$ cat src/rtl/deser_queue.sv
// deser_queue: serial-to-parallel front end feeding a first-word-fall-through
// word FIFO. Bits arrive one per rising edge of write_in, words leave one per
// rising edge of dequeue_in.
// Optional feature: define DESER_PARITY_EN to append an even-parity bit to
// every word; words failing the check are dropped and flagged on parity_err_out.
module deser_queue #(
  parameter int WIDTH     = 8,
  parameter int DEPTH     = 8,
  parameter int MSB_FIRST = 0
) (
  input  logic                       clock,
  input  logic                       reset,
  input  logic                       data_in,
  input  logic                       write_in,
  output logic                       status_out,
  input  logic                       dequeue_in,
  output logic [WIDTH-1:0]           data_out,
  output logic [$clog2(DEPTH+1)-1:0] len_out,
  output logic                       full_out,
  output logic                       empty_out,
  output logic                       overflow_out,
  output logic                       parity_err_out
);

`ifdef DESER_PARITY_EN
  localparam int WL = WIDTH + 1;
`else
  localparam int WL = WIDTH;
`endif
  localparam int CW = $clog2(WL + 1);
  localparam int PW = $clog2(DEPTH);
  localparam int LW = $clog2(DEPTH + 1);

  typedef enum logic [1:0] {COLLECT, PUSH, HOLD} state_t;

  state_t                        state, state_nx;
  logic                          write_q, deq_q;
  logic                          wr_ev, pop_ev;
  logic [CW-1:0]                 cnt;
  logic [WIDTH-1:0]              asm_word, asm_shift;
  logic                          par_bad;
  logic                          room, push, pop;
  logic [DEPTH-1:0][WIDTH-1:0]   mem;
  logic [PW-1:0]                 wr_ptr, rd_ptr;
  logic [LW-1:0]                 len;
  logic                          overflow_q;

  // a held strobe level yields exactly one event on its rising edge
  assign wr_ev  = write_in & ~write_q;
  assign pop_ev = dequeue_in & ~deq_q;

  // space is available now, or is being freed by a pop on this very edge
  assign room = ~full_out | pop_ev;
  assign pop  = pop_ev & ~empty_out;

  // new bit slides in from the end chosen by the bit order
  generate
    if (MSB_FIRST != 0) begin : g_msb
      assign asm_shift = {asm_word[WIDTH-2:0], data_in};
    end else begin : g_lsb
      assign asm_shift = {data_in, asm_word[WIDTH-1:1]};
    end
  endgenerate

`ifdef DESER_PARITY_EN
  logic par_bit;
  logic parity_err_q;

  // even parity over data plus parity bit must come out zero
  assign par_bad        = (^asm_word) ^ par_bit;
  assign parity_err_out = parity_err_q;

  // parity bit is the final bit of the word; error flag pulses on a drop
  always_ff @(posedge clock) begin
    if (!reset) begin
      par_bit      <= 1'b0;
      parity_err_q <= 1'b0;
    end else begin
      if (state == COLLECT && wr_ev && cnt == CW'(WIDTH)) par_bit <= data_in;
      parity_err_q <= (state == PUSH) & par_bad;
    end
  end
`else
  assign par_bad        = 1'b0;
  assign parity_err_out = 1'b0;
`endif

  // FSM state register
  always_ff @(posedge clock) begin
    if (!reset) state <= COLLECT;
    else        state <= state_nx;
  end

  // FSM next state: collect bits, try to push, park the word while full
  always_comb begin
    state_nx = state;
    case (state)
      COLLECT: if (wr_ev && cnt == CW'(WL - 1)) state_nx = PUSH;
      PUSH: begin
        if (par_bad || room) state_nx = COLLECT;
        else                 state_nx = HOLD;
      end
      HOLD:    if (room) state_nx = COLLECT;
      default: state_nx = COLLECT;
    endcase
  end

  // FSM outputs: ready only while collecting; push from PUSH or HOLD
  always_comb begin
    status_out = (state == COLLECT);
    push       = 1'b0;
    if (state == PUSH && !par_bad && room) push = 1'b1;
    if (state == HOLD && room)             push = 1'b1;
  end

  // edge registers, bit assembly, bit counter and overflow pulse
  always_ff @(posedge clock) begin
    if (!reset) begin
      write_q    <= 1'b0;
      deq_q      <= 1'b0;
      cnt        <= '0;
      asm_word   <= '0;
      overflow_q <= 1'b0;
    end else begin
      write_q    <= write_in;
      deq_q      <= dequeue_in;
      overflow_q <= wr_ev & (state != COLLECT);
      if (state == COLLECT && wr_ev) begin
        cnt <= cnt + CW'(1);
        if (cnt < CW'(WIDTH)) asm_word <= asm_shift;
      end
      if (state != COLLECT && state_nx == COLLECT) cnt <= '0;
    end
  end

  // word storage; contents are don't-care until written
  always_ff @(posedge clock) begin
    if (push) mem[wr_ptr] <= asm_word;
  end

  // pointers wrap naturally at the power-of-two depth; push+pop keeps len
  always_ff @(posedge clock) begin
    if (!reset) begin
      wr_ptr <= '0;
      rd_ptr <= '0;
      len    <= '0;
    end else begin
      if (push) wr_ptr <= wr_ptr + PW'(1);
      if (pop)  rd_ptr <= rd_ptr + PW'(1);
      case ({push, pop})
        2'b10:   len <= len + LW'(1);
        2'b01:   len <= len - LW'(1);
        default: len <= len;
      endcase
    end
  end

  assign len_out      = len;
  assign full_out     = (len == LW'(DEPTH));
  assign empty_out    = (len == '0);
  assign overflow_out = overflow_q;
  assign data_out     = empty_out ? '0 : mem[rd_ptr];

endmodule

$ cat config.mk
export PLATFORM = asap7
export DESIGN_NAME = deser_queue
export DESIGN_NICKNAME = d
export VERILOG_FILES = /design/src/rtl/deser_queue.sv
export SDC_FILE = /design/constraint.sdc
export NUM_CORES = 1
export LEC_CHECK = 0
export BUFFER_PORTS_ARGS = -buffer_cell BUFx4_ASAP7_75t_R
export CELL_PAD_IN_SITES_DETAIL_PLACEMENT = 0
export CELL_PAD_IN_SITES_GLOBAL_PLACEMENT = 1
export CORE_ASPECT_RATIO = 1.5
export CORE_MARGIN = 1.2
export CORE_UTILIZATION = 40
export CORNER = WC
export CTS_CLUSTER_DIAMETER = 50
export DETAILED_ROUTE_END_ITERATION = 8
export GPL_TIMING_DRIVEN = 0
export HOLD_SLACK_MARGIN = 5.0
export PLACE_DENSITY = 0.8
export SETUP_SLACK_MARGIN = 5.0
export SYNTH_ARGS = -nofsm -noshare
export SYNTH_HDL_FRONTEND = slang
export SYNTH_SLANG_ARGS = --single-unit
$ cat constraint.sdc
# times in ps, capacitances in fF
create_clock -name clock -period 620 [get_ports clock]
set_input_delay 31 -clock clock [delete_from_list [all_inputs] [get_ports clock]]
set_output_delay 31 -clock clock [all_outputs]
set_load 1 [all_outputs]
==> results of run 1 <==
[critical path, cell delays in order (launching register included)]
cell,delay [ps]
DFFHQNx1,125
INVx1,61
BUFx2,62
OA211x2,63
OR3x1,51
AND3x1,28
BUFx4,39
[power breakdown]
| group | leakage, nW | switching [mW] | total [mW] | internal (mW) |
|---|---|---|---|---|
| Sequential | 285 | 0.000561 | 0.138 | 0.137 |
| Clock | 25.2 | 0.0502 | 0.0759 | 0.0257 |
| Combinational | 708 | 0.00667 | 0.0133 | 0.00590 |
[cells in the mapped netlist (all sizes together)]
master	n
AOI21	65
OA31	1
FA	1
XNOR2	5
OR2	1
NOR2	6
AO31	1
NAND2	50
DFFHQN	91
MAJ	1
AOI211	2
AO21	7
AOI221	1
OA211	41
TIELO	1
AND2	13
AO22	1
OR4	9
BUF	60
NAND3	1
INV	56
XOR2	1
AND4	68
OA21	2
OR3	18
AND3	22
[layout make-up]
type	count	area (um2)
Clock inverter	6	0.816
Fill cell	846	90.4
Sequential cell	91	26.5
Tie cell	1	0.0437
Clock buffer	9	0.919
Multi-Input combinational cell	317	33.5
Tap cell	116	3.38
Timing Repair Buffer	26	2.45
Buffer	60	5.29
Inverter	56	2.49
[stage by stage]
stage / instance area, um2 / hold slack [ps] / instances / setup WS, ps / utilization, %
3_5_place_dp: 73.1 / 78.4 / 660 / 157 / 44.1
3_3_place_gp: 73.1 / 77.7 / 660 / 165 / 44.1
4_1_cts: 75.4 / 17.3 / 682 / 60.9 / 45.5
2_1_floorplan: 67.8 / 42.0 / 525 / 180 / -
6_report: 75.4 / 15.9 / 682 / 59.5 / 45.5
5_1_grt: 75.4 / 17.4 / 682 / 37.4 / 45.5
[state kept, by name, summed over array words and instances, names as in the netlist]
signal        count
write_q           1
wr_ptr            3
overflow_out      1
len_out           4
mem              64
deq_q             1
state             2
asm_word          8
rd_ptr            3
cnt               4
[placed cells by master, fill, tap and decap left out, drive strengths merged, types with 2 or more instances in the layout]
master | netlist | routed
XNOR2 | 5 | 5
BUF | 60 | 95
OR3 | 18 | 18
DFFHQN | 91 | 91
AND2 | 13 | 13
OA21 | 2 | 2
OA211 | 41 | 41
AOI21 | 65 | 65
AND4 | 68 | 68
NOR2 | 6 | 6
NAND2 | 50 | 50
INV | 56 | 61
OR4 | 9 | 9
AO21 | 7 | 7
AND3 | 22 | 22
AOI211 | 2 | 2
[logic make-up after synthesis]
group | Yosys count
other | 1
xor gates and xnor gates | 6
DFF | 91
buffers and inverters | 116
and+or+nand+nor | 188
AOI/OAI and AO/OA | 121
adders and majority gates | 2
[path summary, 6_finish.rpt]
| check | end | start |
|---|---|---|
| max reg2reg | len_out[2] | state[1] |
| min reg2reg | mem[31] | mem[31] |
| max | data_out[0] | rd_ptr[1] |
| min | len_out[3] | reset |
[layer usage]
metal	GRT usage, %	up-vias
M3	17.0	193
M6	0	0
M5	1.82	0
M1	-	1891
M7	0	-
M2	15.9	2647
M4	1.61	22
==> run metrics, run 1 <==
post-CTS sizing 0; largest net degree at the start of global routing 17; Crit Path Class reg -> out; worst-path fanout max 10; HPWL after DPL 1110 um; CTS tree done; first-iteration detailed-routing DRC count 139; pwr/cell area 3010 mW/mm2; starting density of the core 40.9%; DRC violations left 0; CTS max path bufs 2; maximum capacitance violations 0; CP arrival 530 ps; Post-Synthesis Cells 525; drt first pass iters 4; cell taking the most area after synthesis DFFHQNx1; Routability Congestion 0.563; drt via density 6.97; Pwr Total 0.227 mW; vias in the first global route 4,522; Final period util 90.4%; post-synth top area share 39.1%; CP endpoint kind output port; Leakage 1020 nW; M2 Wirelength 543 um; worst r2r path cells 8; clk_skew 6.32 ps; Post-DRT Antenna Nets 0; Slew @ Worst Pin 133 ps; WL M4 81 um; mapped cell area 67.8 um2; Clock transition at path regs 43 ps; CP Launch Type flip-flop; synthesis-to-finish area growth 11.2%; largest family of logic cells by synthesized area simple AND/OR/NAND/NOR gates; Worst slew margin 58.6%; worst endpoint required time 589 ps; Setup TNS 0 ps; post-synthesis xor/xnor area fraction 1.48%; outcome complete, no violations; Vias 4,753; Post-CTS Setup Bufs 0; post-synth cell types 34; Reg2Reg Setup Slack 151 ps; worst hold path cell count 4; flops & latches, synth 91; die area 239 um2; Avg Cell Area, Syn 0.129 um2; number of diodes 0; Final Hold Violating Endpoints 0; Core Rows 58; # hold bufs at CTS 7; Max rail drop VDD 1100 uV; Hold/Removal Path Class in -> reg; CTS Buf Count 9; post-synthesis adder-cell area fraction 0.494%; share of cells above drive strength 1 30.0%; net count reported at finish 568; first-pass GRT wire length 2310 um; top sig layer M5; max-slew violation count 0; RSZ-0062 raised after global routing false; WL final 1460 um; Placeable Area 166 um2; CTS sink cnt 91; io pins 22; Post-Syn Nets 531; Skew-Pair Late Insertion Delay 96 ps; DR WL/cell 2.13 um; post-synthesis compound-gate area fraction 21.1%; M3 routed WL 801 um; Simple-Gate Fraction of Synth Area 26.2%; fmax 1.78 GHz; width of the die 13.0 um; largest cells by area after synthesis DFFHQNx1 39%, AOI21x1 11%, AND4x1 10%; Die H 18.3 um; Port Buffer Count 19; Final setup viols 0; sequential share of the synthesized area 39.1%; GRT overflow 0; CTS Root Cell BUFx4; H-tree depth 3; Overall Global Routing Usage 7.57%; synth warn 1; min Tclk post-route 561 ps
(Power assumes the default switching activity.)
==> run 2: changes to the inputs <==
- CELL_PAD_IN_SITES_DETAIL_PLACEMENT: 0 -> unset
- CELL_PAD_IN_SITES_GLOBAL_PLACEMENT: 1 -> unset
- PLACE_DENSITY: 0.8 -> 0.69
==> run 2 against run 1 <==
Critical path depth unchanged. Final area up 1.1%. Global-route usage down 0.25 points. Clock skew about the same. Sequential share of layout area down 0.39 points. Sequential cell count unchanged. Final cell count up 0.15%. Register-to-register slack better by 3 ps.
==> run metrics, run 2 (synthesis results as in run 1) <==
worst-path cell chain INVx1 > BUFx2 > OA211x2 > OR3x1 > AND3x1 > BUFx4 (unchanged); Vias 4,726 (was 4,753); Final setup viols 0 (unchanged); commonest non-fill, non-tap cell in the layout DFFHQNx1 (unchanged); Skew-Pair Late Insertion Delay 96 ps (about the same); biggest regs mem (64), asm_word (8) (unchanged); Worst Hold Launch reset (unchanged); power share of the combinational group 5.4% (was 5.9%); worst endpoint required time 589 ps (about the same); CTS sink cnt 91 (unchanged); DRC violations left 0 (unchanged); area of the multi-input gates 33.5 um2 (unchanged); commonest non-fill, non-tap cells in the layout 91 x DFFHQNx1, 68 x AND4x1, 65 x AOI21x1, 56 x BUFx2, 54 x INVx1 (unchanged); post-CTS sizing 0 (unchanged); slack of the critical path 56.9 ps (was 59.5 ps); Port Buffer Count 19 (unchanged); Worst slew margin 62.8% (was 58.6%); min Tclk post-route 563 ps (was 561 ps); share of cells above drive strength 1 30.2% (was 30.0%); Final period util 90.8% (was 90.4%); Worst Hold Endpoint len_out[3] (unchanged); largest reg by FF count mem (unchanged); first-iteration detailed-routing DRC count 133 (was 139); Clock transition at path regs 42 ps (was 43 ps); FF-to-FF End len_out[2] (unchanged); WP depth 6 (unchanged); Leakage 1030 nW (was 1020 nW); worst slack, placed 158 ps (was 157 ps); M3 routed WL 760 um (was 801 um); M2 usage 15.3% (was 15.9%); fmax 1.78 GHz (about the same); RSZ-0062 raised after global routing false (unchanged); HPWL after DPL 1090 um (was 1110 um); Hold/Removal Path Class in -> reg (unchanged); CP delay by family, top buffers and inverters (unchanged); io pins 22 (unchanged); max-slew violation count 0 (unchanged); CTS tree done (unchanged); M2 Wirelength 500 um (was 543 um); width of the die 13.0 um (unchanged); Post-DRT Antenna Nets 0 (unchanged); CTS max path bufs 2 (unchanged); Slew @ Worst Pin 119 ps (was 133 ps); busiest grt layer M3 (unchanged); CTS Buf Count 9 (unchanged); vias in the first global route 4,423 (was 4,522); drt via density 6.92 (was 6.97); M3 Track Usage GR 16.1% (was 17.0%); clk_skew 6.36 ps (was 6.32 ps); Crit path buffers/inverters 3 (unchanged); net count reported at finish 568 (unchanged); worst hold path cell count 4 (unchanged); Core Rows 58 (unchanged); synthesis-to-finish area growth 12.4% (was 11.2%); H-tree depth 3 (unchanged); Final Hold Violating Endpoints 0 (unchanged); GRT overflow 0 (unchanged); Max rail drop VDD 1260 uV (was 1100 uV); reg2reg start state[1] (unchanged); worst r2r path cells 8 (unchanged); drt first pass iters 4 (unchanged); FF/Latch Area 26.5 um2 (unchanged); flip-flop count of the largest register after layout 64 (unchanged); die area 239 um2 (unchanged); Die H 18.3 um (unchanged); CTS Root Cell BUFx4 (unchanged); Critical-path top delay cell DFFHQNx1 (unchanged); sequential power share 55.5% (was 60.7%); first-pass GRT wire length 2230 um (was 2310 um); Post-CTS Setup Bufs 0 (unchanged); worst-path fanout max 10 (unchanged); outcome complete, no violations (unchanged); Overall Global Routing Usage 7.33% (was 7.57%); Routability Congestion 0.620 (was 0.563); Setup TNS 0 ps (unchanged); starting density of the core 40.9% (unchanged); CP Launch Type flip-flop (unchanged); # hold bufs at CTS 7 (unchanged); pwr/cell area 3260 mW/mm2 (was 3010 mW/mm2); Sw Ratio 23.1% (was 25.3%); Fillers 827 (was 846); Reg2Reg Setup Slack 153 ps (was 151 ps); maximum capacitance violations 0 (unchanged); number of diodes 0 (unchanged); CP endpoint kind output port (unchanged); Global Route M4 Usage 1.57% (was 1.61%); Crit Path Class reg -> out (unchanged); DR WL/cell 2.06 um (was 2.13 um); Clk pwr share 39.1% (was 33.4%); CP arrival 532 ps (was 530 ps); WL M4 99 um (was 81 um); internal power 0.190 mW (was 0.169 mW); worst stage delay on the critical path 131 ps (was 125 ps); largest net degree at the start of global routing 17 (unchanged); Placeable Area 166 um2 (unchanged); switching power total 0.0573 mW (was 0.0574 mW); WL final 1410 um (was 1460 um)
==> run 2: cell count changes in the layout (fill, tap and decap cells not counted), sizes merged <==
cell / before / now
BUF: 95 / 98
CKINVDC: 1 / 2
INV: 61 / 58
==> run 2: worst reg2reg max path, stage by stage (launching register included) <==
cell	delay [ps]
DFFHQNx1	121
XNOR2x1	54
OA211x2	62
BUFx2	45
FAx1	54
INVx1	25
OA21x2	33
AO22x1	39
AO21x1	32
==> run 2: final cells by class <==
cell class / instances / area share, %
plain buffers: 60 / 6.94
multi-input cells: 317 / 43.9
well taps: 116 / 4.44
flip-flops and latches: 91 / 34.8
clock inverters: 4 / 1.07
inverters: 56 / 3.27
tie cells: 1 / 0.0574
repair buffers: 26 / 3.21
clock buffers: 12 / 2.31
==> run 2: worst max-delay path by stage <==
stage | slack, ps | startpoint | to
finish | 57 | rd_ptr[1] | data_out[0]
global route | 38 | rd_ptr[1] | data_out[1]
CTS | 63 | rd_ptr[1] | data_out[1]
detailed placement | 158 | state[1] | len_out[2]
global placement | 166 | state[1] | len_out[2]
floorplan | 180 | state[1] | len_out[2]
==> run 2: metrics by stage <==
step	hold WS (ps)	power, mW	cells	utilization (%)	area [um2]
floorplan	42.0	0.154	525	-	67.8
global placement	77.8	0.156	660	44.1	73.1
detailed placement	78.2	0.156	660	44.1	73.1
CTS	15.9	0.249	683	46.0	76.2
global route	16.6	0.254	683	46.0	76.2
finish	17.6	0.248	683	46.0	76.2
==> run 2: per-layer routing <==
metal  share of wire, %  up-vias
M1                    -     1892
M2                   35     2574
M3                   54      228
M4                  7.0       32
M5                  3.5        0
M6                    0        0
M7                    0        -
==> run 2: power groups by stage <==
stage	Clock [mW]	Combinational, mW	Sequential, mW
2_1_floorplan	0	0.0103	0.144
4_1_cts	0.0977	0.0132	0.138
6_report	0.0972	0.0133	0.138
5_1_grt	0.102	0.0138	0.138
3_5_place_dp	0	0.0126	0.144
3_3_place_gp	0	0.0125	0.144
